## config.mk

```make
export PLATFORM = ihp-sg13g2
export DESIGN_NAME = instr_fetch_unit
export DESIGN_NICKNAME = d
export VERILOG_FILES = /design/src/rtl/cpu_pkg.sv /design/src/rtl/instr_fetch_unit_fetch_queue.sv /design/src/rtl/instr_fetch_unit.sv
export SDC_FILE = /design/constraint.sdc
export NUM_CORES = 1
export LEC_CHECK = 0
export ABC_AREA = 1
export BUFFER_PORTS_ARGS = -buffer_cell sg13g2_buf_2
export CAP_MARGIN = 20
export CORE_MARGIN = 24
export CORE_UTILIZATION = 40
export DETAILED_ROUTE_END_ITERATION = 10
export PLACE_DENSITY = 0.64
export REMOVE_ABC_BUFFERS = 1
export SLEW_MARGIN = 20
export SYNTH_ARGS = -nofsm -noshare
export SYNTH_HDL_FRONTEND = slang
export SYNTH_HIERARCHICAL = 1
export SYNTH_SLANG_ARGS = --single-unit
```

## constraint.sdc

```tcl
create_clock -name clock -period 1.9 [get_ports clock]
set_clock_uncertainty 0.2 [all_clocks]
set_input_delay 0.095 -clock clock [delete_from_list [all_inputs] [get_ports clock]]
set_output_delay 0.095 -clock clock [all_outputs]
set_load 0.03 [all_outputs]
```

## src/rtl/cpu_pkg.sv

```systemverilog
// Shared constants and fetch FSM state encoding for the CPU front end.
package cpu_pkg;

  localparam int unsigned ADDR_W = 32;
  localparam int unsigned DATA_W = 32;
  localparam int unsigned QDEPTH = 2;

  typedef enum logic [2:0] {
    IDLE   = 3'd0,
    REQ    = 3'd1,
    WAIT   = 3'd2,
    DRAIN  = 3'd3,
    HALTED = 3'd4
  } fetch_state_t;

endpackage

```

## src/rtl/instr_fetch_unit_fetch_queue.sv

```systemverilog
// Two-entry FIFO of fetched {instruction, address} pairs with flush.
// Head outputs hold the last presented value while the queue is empty.
module fetch_queue
  import cpu_pkg::*;
#(
  parameter int unsigned ADDR_W = cpu_pkg::ADDR_W,
  parameter int unsigned DATA_W = cpu_pkg::DATA_W,
  parameter int unsigned QDEPTH = cpu_pkg::QDEPTH
) (
  input  logic              clock,
  input  logic              reset,
  input  logic              flush,
  input  logic              push,
  input  logic [DATA_W-1:0] push_data,
  input  logic [ADDR_W-1:0] push_pc,
  input  logic              pop,
  output logic [1:0]        count,
  output logic              head_valid,
  output logic [DATA_W-1:0] head_data,
  output logic [ADDR_W-1:0] head_pc
);

  logic [DATA_W-1:0] data_mem [QDEPTH];
  logic [ADDR_W-1:0] pc_mem   [QDEPTH];
  logic              wr_ptr;
  logic              rd_ptr;
  logic [1:0]        count_q;
  logic [DATA_W-1:0] hold_data;
  logic [ADDR_W-1:0] hold_pc;
  logic              do_push;
  logic              do_pop;

  assign head_valid = (count_q != 2'd0);
  assign do_push    = push && (count_q < 2'(QDEPTH));
  assign do_pop     = pop && head_valid;
  assign count      = count_q;
  assign head_data  = head_valid ? data_mem[rd_ptr] : hold_data;
  assign head_pc    = head_valid ? pc_mem[rd_ptr]   : hold_pc;

  // Storage, pointers and occupancy; flush empties the queue and wins over push/pop.
  always_ff @(posedge clock) begin
    if (!reset) begin
      wr_ptr  <= 1'b0;
      rd_ptr  <= 1'b0;
      count_q <= '0;
      for (int unsigned i = 0; i < QDEPTH; i++) begin
        data_mem[i] <= '0;
        pc_mem[i]   <= '0;
      end
    end else if (flush) begin
      wr_ptr  <= 1'b0;
      rd_ptr  <= 1'b0;
      count_q <= '0;
    end else begin
      if (do_push) begin
        data_mem[wr_ptr] <= push_data;
        pc_mem[wr_ptr]   <= push_pc;
        wr_ptr           <= wr_ptr + 1'b1;
      end
      if (do_pop) begin
        rd_ptr <= rd_ptr + 1'b1;
      end
      case ({do_push, do_pop})
        2'b10:   count_q <= count_q + 2'd1;
        2'b01:   count_q <= count_q - 2'd1;
        default: count_q <= count_q;
      endcase
    end
  end

  // Remember the head shown to decode so the outputs stay put once empty.
  always_ff @(posedge clock) begin
    if (!reset) begin
      hold_data <= '0;
      hold_pc   <= '0;
    end else if (head_valid) begin
      hold_data <= data_mem[rd_ptr];
      hold_pc   <= pc_mem[rd_ptr];
    end
  end

endmodule

```

## src/rtl/instr_fetch_unit.sv

```systemverilog
// Instruction fetch: issues one outstanding memory read at a time for the
// current PC, queues responses for decode, and discards wrong-path fetches.
module instr_fetch_unit
  import cpu_pkg::*;
#(
  parameter int unsigned ADDR_W = cpu_pkg::ADDR_W,
  parameter int unsigned DATA_W = cpu_pkg::DATA_W,
  parameter int unsigned QDEPTH = cpu_pkg::QDEPTH
) (
  input  logic              clock,
  input  logic              reset,
  input  logic [ADDR_W-1:0] pc,
  input  logic              redirect,
  input  logic              halt,
  output logic              pc_advance,
  output logic              mem_req_valid,
  input  logic              mem_req_ready,
  output logic [ADDR_W-1:0] mem_addr,
  input  logic              mem_resp_valid,
  input  logic [DATA_W-1:0] mem_resp_data,
  output logic              instr_valid,
  input  logic              instr_ready,
  output logic [DATA_W-1:0] instr,
  output logic [ADDR_W-1:0] instr_pc,
  output logic              halted
);

  fetch_state_t      state;
  fetch_state_t      state_next;
  logic              halt_latched;
  logic [ADDR_W-1:0] req_pc;
  logic [1:0]        q_count;
  logic              q_push;
  logic              q_pop;
  logic              in_flight;
  logic              has_space;

  assign in_flight = (state == WAIT) || (state == DRAIN);
  assign has_space = ({1'b0, q_count} + {2'b00, in_flight}) < 3'(QDEPTH);
  assign mem_addr  = pc;
  assign halted    = halt_latched && !in_flight;
  assign q_pop     = instr_valid && instr_ready && !redirect;

  // State, halt latch and address of the request currently in flight.
  always_ff @(posedge clock) begin
    if (!reset) begin
      state        <= IDLE;
      halt_latched <= 1'b0;
      req_pc       <= '0;
    end else begin
      state        <= state_next;
      halt_latched <= halt_latched | halt;
      if ((state == REQ) && mem_req_ready) begin
        req_pc <= pc;
      end
    end
  end

  // Next-state, request handshake and enqueue decisions.
  always_comb begin
    state_next    = state;
    mem_req_valid = 1'b0;
    pc_advance    = 1'b0;
    q_push        = 1'b0;
    case (state)
      IDLE: begin
        if (halt_latched || halt) begin
          state_next = HALTED;
        end else if (has_space) begin
          state_next = REQ;
        end
      end
      REQ: begin
        mem_req_valid = 1'b1;
        if (mem_req_ready) begin
          // A request accepted on the redirect cycle is wrong-path: drain its reply.
          if (redirect) begin
            state_next = DRAIN;
          end else begin
            pc_advance = 1'b1;
            state_next = WAIT;
          end
        end else if (halt_latched || halt) begin
          state_next = HALTED;
        end
      end
      WAIT: begin
        if (mem_resp_valid) begin
          q_push     = !redirect;
          state_next = IDLE;
        end else if (redirect) begin
          state_next = DRAIN;
        end
      end
      DRAIN: begin
        if (mem_resp_valid) begin
          state_next = IDLE;
        end
      end
      HALTED: begin
        state_next = HALTED;
      end
      default: begin
        state_next = IDLE;
      end
    endcase
  end

  fetch_queue #(
    .ADDR_W (ADDR_W),
    .DATA_W (DATA_W),
    .QDEPTH (QDEPTH)
  ) u_queue (
    .clock      (clock),
    .reset      (reset),
    .flush      (redirect),
    .push       (q_push),
    .push_data  (mem_resp_data),
    .push_pc    (req_pc),
    .pop        (q_pop),
    .count      (q_count),
    .head_valid (instr_valid),
    .head_data  (instr),
    .head_pc    (instr_pc)
  );

endmodule

```

==> results of run 1 <==
==> stage by stage <==
step | util (%) | area [um2]
floorplan | - | 20870
global placement | 46.62 | 23610
detailed placement | 46.62 | 23610
CTS | 53.02 | 26840
global route | 53.09 | 26880
finish | 53.09 | 26880
==> worst paths after layout <==
path	startpoint	end	slack, ns	cells after the start
setup reg to reg	state[0]$_SDFFE_PN0P_	req_pc[5]$_SDFFE_PN0P_	0.07	8
hold / removal	reset	u_queue/pc_mem[1][1]$_SDFFCE_PN0P_	0.01	4
setup / recovery	state[0]$_SDFFE_PN0P_	req_pc[5]$_SDFFE_PN0P_	0.07	8
hold reg to reg	u_queue/data_mem[1][20]$_SDFFCE_PN0P_	u_queue/data_mem[1][20]$_SDFFCE_PN0P_	0.09	2
==> sequential cells by signal, summed over array words and instances, names as in the netlist, named ones only <==
signal             count
u_queue/hold_pc       32
halt_latched           1
u_queue/wr_ptr         1
req_pc                32
u_queue/data_mem      64
u_queue/rd_ptr         1
u_queue/hold_data     32
u_queue/pc_mem        64
state                  3
u_queue/count          2
==> critical path, cell delays in order (launching register included) <==
cell           delay [ns]
dfrbpq_1             0.19
inv_2                0.06
nor3_2               0.17
nand2_2              0.12
buf_2                0.11
o21ai_1              0.07
dlygate4sd3_1        0.38
a21oi_1              0.03
dlygate4sd3_1        0.38
==> where the power goes <==
group / switching [mW] / total, mW / internal [mW]
registers: 0.0195 / 6.72 / 6.70
clock network: 1.47 / 4.34 / 2.87
logic: 0.242 / 0.441 / 0.198
==> synth_stat cells <==
cell type | count | area share (%)
nand2_2 | 4 | 0.21
buf_8 | 15 | 1.7
o21ai_1 | 36 | 1.6
inv_8 | 1 | 0.088
xnor2_1 | 1 | 0.070
nor2b_1 | 3 | 0.13
and3_1 | 1 | 0.061
buf_1 | 67 | 2.4
a21oi_1 | 97 | 4.3
buf_2 | 18 | 0.79
inv_4 | 2 | 0.11
buf_16 | 7 | 1.5
buf_4 | 11 | 0.77
nor2b_2 | 1 | 0.061
inv_1 | 46 | 1.2
nand3_1 | 135 | 5.9
tiehi | 2 | 0.070
nand2_1 | 397 | 14
nand3b_1 | 64 | 3.9
nand2b_1 | 64 | 2.8
dfrbpq_1 | 233 | 55
nor3_2 | 1 | 0.079
nor3_1 | 4 | 0.18
a22oi_1 | 1 | 0.052
nor2_2 | 1 | 0.053
inv_2 | 2 | 0.070
nor2_1 | 78 | 2.7
==> area by class of cell <==
type | count | share of cell area, %
Clock buffer | 42 | 6.358
Clock inverter | 1 | 0.02025
Inverter | 51 | 1.134
Multi-Input combinational cell | 888 | 27.75
Sequential cell | 233 | 42.47
Tie cell | 233 | 6.290
Timing Repair Buffer | 414 | 15.98
==> layer usage <==
metal	global-route usage, %	routed length [um]	vias to the layer above
Metal1	-	-	5224
Metal2	17.87	23230	4184
Metal3	11.62	18650	109
Metal4	0.05060	543	2
Metal5	0	7	-
==> cell families after synthesis <==
kind of cell	after synthesis
and+or+nand+nor	753
DFF	233
buffers and inverters	169
AOI/OAI and AO/OA	134
other	2
xor gates and xnor gates	1
==> repair_timing <==
action,CTS,global route
hold buffers,91,0
gates cloned,0,0
gates resized for setup,0,9
endpoints found under the hold margin,109,0
pin swaps,1,3
setup buffers,3,5
setup endpoints to repair,16,38
==> cell usage in the layout, fill, tap and decap left out, drive strengths merged, types with 52 or more instances in the layout <==
cell type,instances
dfrbpq,233
tiehi,233
nand3,135
nand2,401
dlygate4sd3,90
a21oi,97
nor2,79
nand3b,64
inv,52
nand2b,64
buf,366
==> results.sh, run 1 <==
export IMPL_fmax_ghz=0.5457
export IMPL_drv_fanout=0
export IMPL_stdcell_count=1862
export IMPL_maxCapViolCount=0
export IMPL_portBuffers=170
export IMPL_setup_tns_ns=0
export IMPL_maxSlewViolCount=0
export IMPL_synth_comb_area_leader="simple AND/OR/NAND/NOR gates"
export IMPL_min_period_ns=1.833
export IMPL_powerDensity_nw_per_um2=427.7
export IMPL_drive_above_1_share_pct=13.86
export IMPL_final_setup_worst_slack_ns=0.06748
export IMPL_dp_cells=1721
export IMPL_vias_per_cell=5.112
export IMPL_netlist_instances=1292
export IMPL_nNetsFinal=1931
export IMPL_critical_path_arrival_ns=1.80
export IMPL_fp_dieW_um=275.3
export IMPL_dr_first_iter_drc_count=340
export IMPL_clk_pin_slew_ns=0.03
export IMPL_multiInputGateArea_um2=7461
export IMPL_die_area_um2=75810
export IMPL_syn2layout_area_growth_pct=30.05
export IMPL_tapcell_inserted=0
export IMPL_fill_cells=2911
export IMPL_vias=9519
export IMPL_dieHeight_um=275.3
export IMPL_cp_required_ns=1.87
export IMPL_wire_per_inst_um=22.79
export IMPL_setup_viol=0
export IMPL_hold_violations=0
export IMPL_post_dp_hpwl_um=32370
export IMPL_synth_compound_area_share_pct=5.889
export IMPL_cts_max_level=3
export IMPL_ys_types=27
export IMPL_synth_seq_area_share_pct=55.22
export IMPL_cts_sinks=233
export IMPL_run_status="completed"
export IMPL_power_mw=11.50
export IMPL_start_util_pct=40.82
export IMPL_overflow=0
export IMPL_yosysWarnings=4
export IMPL_yosys_area_share_simple_pct=30.12
export IMPL_grt_usage_pct=7.228
export IMPL_cts_made_buffers=39
export IMPL_peakVddDrop_v=0.01826
export IMPL_worstMarginPinSlew_ns=0.3288
export IMPL_rows=59
export IMPL_cts_tree="built"
export IMPL_clock_path_buffers=3
export IMPL_synth_seq_cells=233
export IMPL_critPathMaxFanout=5
export IMPL_dr_pass1_iters=4
export IMPL_grt_pass1_vias=9826
export IMPL_synth_xor_xnor_area_share_pct=0.07022
export IMPL_ff_latch_area_um2=11420
export IMPL_synth_mux_area_share_pct=0
export IMPL_whs_ns=0.01395
export IMPL_grt_pass1_wl_um=65620
export IMPL_relSlewSlack_pct=86.89
export IMPL_ant_nets=0
export IMPL_clk_latency_ns=0.29
export IMPL_mappedNetlistArea_um2=20670
export IMPL_wirelength_um=42430
export IMPL_period_share_pct=96.45
export IMPL_worstSetupEndpointType="register"
export IMPL_dp_slack_ns=0.1730
export IMPL_avgSynthCellArea_um2=16.00
export IMPL_core_area_um2=50630
export IMPL_antenna_found_initial=0
export IMPL_p_leak_nw=1631
export IMPL_startpoint_type="register"
export IMPL_min_path_type="in2reg"
export IMPL_boundaryPins=171
export IMPL_grt_max_degree=9
export IMPL_drc=0
export IMPL_place_gp_congestion=0.5208
export IMPL_cts_root_buf="buf_8"
export IMPL_crit_type="reg2reg"
export IMPL_n_antenna_cell=0
No activity file was read; power rests on OpenSTA's default activity.
==> run 2, diff against run 1 <==
--- a/config.mk
+++ b/config.mk
@@ -8,7 +8,7 @@
 export ABC_AREA = 1
 export BUFFER_PORTS_ARGS = -buffer_cell sg13g2_buf_2
 export CAP_MARGIN = 20
-export CORE_MARGIN = 24
+export CORE_MARGIN = 18
 export CORE_UTILIZATION = 40
 export DETAILED_ROUTE_END_ITERATION = 10
 export PLACE_DENSITY = 0.64
==> run 2 against run 1 <==
Clock-buffer cell count did not move; via count fell by 3.3%; power shrank 0.30%; die area decreased by 8.5%; utilization decreased by 0.70 points; sequential cell count stayed put; sequential share of layout area is 0.57 points higher; sequential power about the same; combinational power decreased by 5.7%; critical path depth grew 2; cell count is 1.6% lower; non-clock buffer count down 29; critical endpoint is now u_queue/pc_mem[0][12]$_SDFFCE_PN0P_; largest cell class unchanged.
==> results.sh, run 2 (synthesis gave the netlist of run 1 again) <==
export IMPL_run_status="completed"
export IMPL_min_period_ns=1.811
export IMPL_portBuffers=170
export IMPL_p_int_mw=9.742
export IMPL_pwr_share_comb_pct=3.6
export IMPL_ant_nets=0
export IMPL_drc=0
export IMPL_grt_usage_pct=7.743
export IMPL_antenna_found_initial=0
export IMPL_critical_path_arrival_ns=1.78
export IMPL_cts_tree="built"
export IMPL_hold_violations=0
export IMPL_wl_metal4_um=471
export IMPL_wirelength_um=40660
export IMPL_dieHeight_um=263.3
export IMPL_post_dp_hpwl_um=31180
export IMPL_start_util_pct=40.82
export IMPL_critPathMaxFanout=8
export IMPL_startpoint_type="primary input"
export IMPL_period_share_pct=95.31
export IMPL_wl_metal3_um=17750
export IMPL_place_gp_congestion=0.5294
export IMPL_grt_max_degree=9
export IMPL_p_switching_mw=1.718
export IMPL_dp_cells=1712
export IMPL_clock_path_buffers=3
export IMPL_cp_required_ns=1.87
export IMPL_vias_per_cell=5.023
export IMPL_maxCapViolCount=0
export IMPL_layout_common_cells="nand2_1, tiehi, dfrbpq_1"
export IMPL_fmax_ghz=0.5522
export IMPL_place_area_um2=23530
export IMPL_wire_per_inst_um=22.18
export IMPL_boundaryPins=171
export IMPL_final_common_cell="nand2_1"
export IMPL_final_area_um2=26530
export IMPL_top_regs="u_queue/data_mem (64), u_queue/pc_mem (64)"
export IMPL_metal2Wirelength_um=22430
export IMPL_power_mw=11.46
export IMPL_rsz0062_at_grt="no"
export IMPL_syn2layout_area_growth_pct=28.33
export IMPL_n_antenna_cell=0
export IMPL_crit_type="in2reg"
export IMPL_powerDensity_nw_per_um2=432.1
export IMPL_tapcell_inserted=0
export IMPL_cts_made_buffers=39
export IMPL_worstSetupEndpointType="register"
export IMPL_fp_dieW_um=263.3
export IMPL_cts_sinks=233
export IMPL_cts_max_level=3
export IMPL_ff_latch_area_um2=11420
export IMPL_grt_pass1_wl_um=64200
export IMPL_stdcell_count=1833
export IMPL_peakVddDrop_v=0.01022
export IMPL_power_frac_seq_pct=58.6
export IMPL_clk_pin_slew_ns=0.02
export IMPL_grt_pass1_vias=9807
export IMPL_worstMarginPinSlew_ns=0.3597
export IMPL_drive_above_1_share_pct=14.24
export IMPL_maxSlewViolCount=0
export IMPL_vias=9208
export IMPL_drv_fanout=0
export IMPL_nNetsFinal=1902
export IMPL_min_path_type="reg2reg"
export IMPL_die_area_um2=69340
export IMPL_dr_first_iter_drc_count=276
export IMPL_p_leak_nw=1650
export IMPL_clk_latency_ns=0.29
export IMPL_cts_root_buf="buf_8"
export IMPL_swShare_pct=14.99
export IMPL_fill_cells=2907
export IMPL_dr_pass1_iters=4
export IMPL_overflow=0
export IMPL_rows=59
export IMPL_multiInputGateArea_um2=7461
export IMPL_setup_viol=0
export IMPL_clkPwrFrac_pct=37.8
export IMPL_setup_tns_ns=0
export IMPL_core_area_um2=50630
export IMPL_relSlewSlack_pct=85.66
-- run 2: per-stage QoR --
stage | hold slack [ns] | setup slack (ns) | utilization (%)
6_report | 0.08611 | 0.08907 | 52.39
5_1_grt | 0.1027 | 0.0001308 | 52.39
4_1_cts | 0.08801 | 0.04716 | 52.32
3_5_place_dp | 0.07352 | 0.1529 | 46.48
3_3_place_gp | 0.07403 | 0.2199 | 46.48
2_1_floorplan | -0.01920 | -0.4061 | -
-- run 2: per-layer routing --
layer / GRT usage (%) / vias up / share of wire (%)
Metal1: - / 5164 / -
Metal2: 19.03 / 3961 / 55
Metal3: 12.58 / 81 / 44
Metal4: 0 / 2 / 1.2
Metal5: 0 / - / 0.025
-- run 2: cell type report --
class                      count  share of cell area, %
timing repair buffer         385                  14.86
tie                          233                  6.374
sequential                   233                  43.03
clock inverter                 1                0.02052
inverter                      51                  1.149
multi-input combinational    888                  28.12
clock buffer                  42                  6.443
-- run 2: power by group through the flow --
stage / clock network [mW] / logic [mW] / registers (mW)
after detailed placement: 0 / 0.313 / 6.77
after floorplan: 0 / 0.109 / 6.76
after global routing: 4.56 / 0.463 / 6.72
after global placement: 0 / 0.312 / 6.77
final: 4.33 / 0.416 / 6.72
after CTS: 4.39 / 0.410 / 6.72
-- run 2: timing repair --
item,in CTS,in global routing
setup buffers,2,1
pin swaps,1,1
resized for setup,0,13
hold buffers,75,0
gates cloned,0,0
endpoints found under the hold margin,107,0
endpoints found under the setup margin,8,80
-- run 2: worst paths after layout --
check	cells past startpoint	startpoint	endpoint	slack [ns]
hold reg to reg	2	u_queue/pc_mem[1][4]$_SDFFCE_PN0P_	u_queue/pc_mem[1][4]$_SDFFCE_PN0P_	0.09
setup reg to reg	12	state[1]$_SDFFE_PN0P_	u_queue/data_mem[1][4]$_SDFFCE_PN0P_	0.19
hold / removal	2	u_queue/pc_mem[1][4]$_SDFFCE_PN0P_	u_queue/pc_mem[1][4]$_SDFFCE_PN0P_	0.09
setup / recovery	10	reset	u_queue/pc_mem[0][12]$_SDFFCE_PN0P_	0.09
-- run 2: critical path: stages --
cell and delay (ns):
dlygate4sd3_1 0.34, buf_2 0.15, nand2_2 0.11, dlygate4sd3_1 0.47, inv_4 0.06, nand2_2 0.09, buf_2 0.16, buf_1 0.18
nand3_1 0.07, nand2_1 0.06
==> run 3, diff against run 2 <==
--- a/config.mk
+++ b/config.mk
@@ -6,12 +6,12 @@
 export NUM_CORES = 1
 export LEC_CHECK = 0
 export ABC_AREA = 1
-export BUFFER_PORTS_ARGS = -buffer_cell sg13g2_buf_2
 export CAP_MARGIN = 20
 export CORE_MARGIN = 18
 export CORE_UTILIZATION = 40
 export DETAILED_ROUTE_END_ITERATION = 10
-export PLACE_DENSITY = 0.64
+export DONT_BUFFER_PORTS = 1
+export PLACE_DENSITY = 0.6
 export REMOVE_ABC_BUFFERS = 1
 export SLEW_MARGIN = 20
 export SYNTH_ARGS = -nofsm -noshare
==> run 3 against run 2 <==
The run now ends with hold timing, fanout limit unresolved; via count decreased by 2.5%; sequential share of layout area increased by 0.48 points; critical path depth decreased by 1; clock power about the same; utilization decreased by 0.58 points; sequential power about the same; die area unchanged; register-to-register slack got worse by 0.07 ns; global-route usage increased by 0.072 points.
==> results.sh, run 3 (synthesis gave the netlist of run 1 again) <==
export IMPL_run_status="finished, violations left"
export IMPL_violations="hold timing, fanout limit"
export IMPL_peakVddDrop_v=0.01978
export IMPL_dp_cells=1555
export IMPL_p_leak_nw=1679
export IMPL_die_area_um2=69340
export IMPL_antenna_found_initial=0
export IMPL_cts_tree="built"
export IMPL_maxCapViolCount=0
export IMPL_period_share_pct=93.87
export IMPL_overflow=0
export IMPL_place_gp_congestion=0.4878
export IMPL_dr_first_iter_drc_count=328
export IMPL_powerDensity_nw_per_um2=437.0
export IMPL_vias=8975
export IMPL_start_util_pct=40.82
export IMPL_fp_dieW_um=263.3
export IMPL_layout_common_cells="nand2_1, dfrbpq_1, tiehi"
export IMPL_wl_metal3_um=19520
export IMPL_min_period_ns=1.784
export IMPL_portBuffers=0
export IMPL_grt_busiest_layer="Metal2"
export IMPL_boundaryPins=171
export IMPL_crit_slowest_cell="dlygate4sd3_1"
export IMPL_grt_util_metal4_pct=0
export IMPL_clk_pin_slew_ns=0.03
export IMPL_use_metal3_pct=13.18
export IMPL_path_cells="nor2_2 -> inv_2 -> buf_2 -> and3_1 -> inv_1 -> nor2_1 -> xnor2_1 -> nor2_1 -> dlygate4sd3_1"
export IMPL_maxSlewViolCount=0
export IMPL_cp_required_ns=1.87
export IMPL_core_area_um2=50630
export IMPL_setup_viol=0
export IMPL_worstMarginPinSlew_ns=0.3028
export IMPL_clk_latency_ns=0.29
export IMPL_setup_tns_ns=0
export IMPL_rows=59
export IMPL_fill_cells=2897
export IMPL_min_path_type="in2reg"
export IMPL_drv_fanout=2
export IMPL_vias_per_cell=5.227
export IMPL_rr_worst_depth=9
export IMPL_drc=0
export IMPL_whs_ns=-0.2587
export IMPL_crit_type="reg2reg"
export IMPL_top_regs="u_queue/data_mem (64), u_queue/pc_mem (64)"
export IMPL_power_mw=11.46
export IMPL_syn2layout_area_growth_pct=26.90
export IMPL_dr_pass1_iters=4
export IMPL_cpPeakStageDelay_ns=0.37
export IMPL_metal2Wirelength_um=22080
export IMPL_worstSetupEndpointType="register"
export IMPL_hold_violations=21
export IMPL_cts_made_buffers=39
export IMPL_grt_max_degree=165
export IMPL_wire_per_inst_um=24.37
export IMPL_critical_path_arrival_ns=1.76
export IMPL_startpoint_type="register"
export IMPL_n_antenna_cell=0
export IMPL_grt_pass1_vias=9464
export IMPL_relSlewSlack_pct=87.92
export IMPL_wirelength_um=41850
export IMPL_hold_path_depth=2
export IMPL_stdcell_count=1717
export IMPL_fmax_ghz=0.5607
export IMPL_wl_metal4_um=254
export IMPL_gr_usage_metal2_pct=18.59
export IMPL_final_common_cell="nand2_1"
export IMPL_nNetsFinal=1786
export IMPL_rsz0062_at_grt="yes"
export IMPL_grt_pass1_wl_um=64210
export IMPL_dp_slack_ns=0.1371
export IMPL_cts_max_level=3
export IMPL_dieHeight_um=263.3
export IMPL_ant_nets=0
export IMPL_cts_root_buf="buf_8"
export IMPL_post_dp_hpwl_um=29090
export IMPL_critPathMaxFanout=8
export IMPL_clock_path_buffers=3
export IMPL_critPathMostFrequentCell="nor2_1"
export IMPL_tapcell_inserted=0
export IMPL_cts_sinks=233
export IMPL_final_setup_worst_slack_ns=0.1165
export IMPL_drive_above_1_share_pct=7.921
export IMPL_grt_usage_pct=7.815
## run 3: changes by cell type in the layout (fill, tap and decap cells not counted), sizes merged
cell and delta:
dlygate4sd2 +1, dlygate4sd3 +38, buf -155
## run 3: cell type report
cell class | count | area, um2 | area share [%]
inverter | 51 | 304.8 | 1.162
timing repair buffer | 269 | 3629 | 13.83
sequential | 233 | 11410 | 43.51
tie | 233 | 1691 | 6.446
clock buffer | 42 | 1709 | 6.515
clock inverter | 1 | 5.443 | 0.02075
multi-input combinational | 888 | 7479 | 28.51
## run 3: metal layers
layer	up-vias	part of all wire (%)
Metal5	-	0
Metal4	0	0.61
Metal3	64	47
Metal2	3972	53
Metal1	4939	-
## run 3: worst max-delay path, delay by kind of cell, from the launching register on
family                    cells  cell delay [ns]
DFF                           1             0.24
buffers and inverters         4             0.70
and+or+nand+nor               4             0.40
xor gates and xnor gates      1             0.12
## run 3: report_power, final
group | total, mW | switching [mW] | internal [mW]
Combinational | 0.392 | 0.219 | 0.173
Clock | 4.35 | 1.48 | 2.87
Sequential | 6.72 | 0.0210 | 6.70
Total | 11.5 | 1.73 | 9.74
## run 3: through the flow
stage	instance area (um2)	util, %
floorplan	20870	-
global placement	22460	44.35
detailed placement	22460	44.35
CTS	25980	51.32
global route	26230	51.81
finish	26230	51.81
## run 3: timing repair
item | CTS | global route
gates resized for setup | 0 | 14
hold buffers | 111 | 6
setup buffers | 0 | 2
hold endpoints to repair | 201 | 121
setup endpoints to repair | 0 | 88
## run 3: final timing paths
check	from	endpoint	slack, ns
worst max-delay path	u_queue/count[1]$_SDFFE_PP0P_	register	0.12
worst min-delay path	reset	u_queue/data_mem[1][23]$_SDFFCE_PN0P_	-0.26
worst max register to register	u_queue/count[1]$_SDFFE_PP0P_	register	0.12
worst min register to register	u_queue/data_mem[1][12]$_SDFFCE_PN0P_	u_queue/data_mem[1][12]$_SDFFCE_PN0P_	0.09
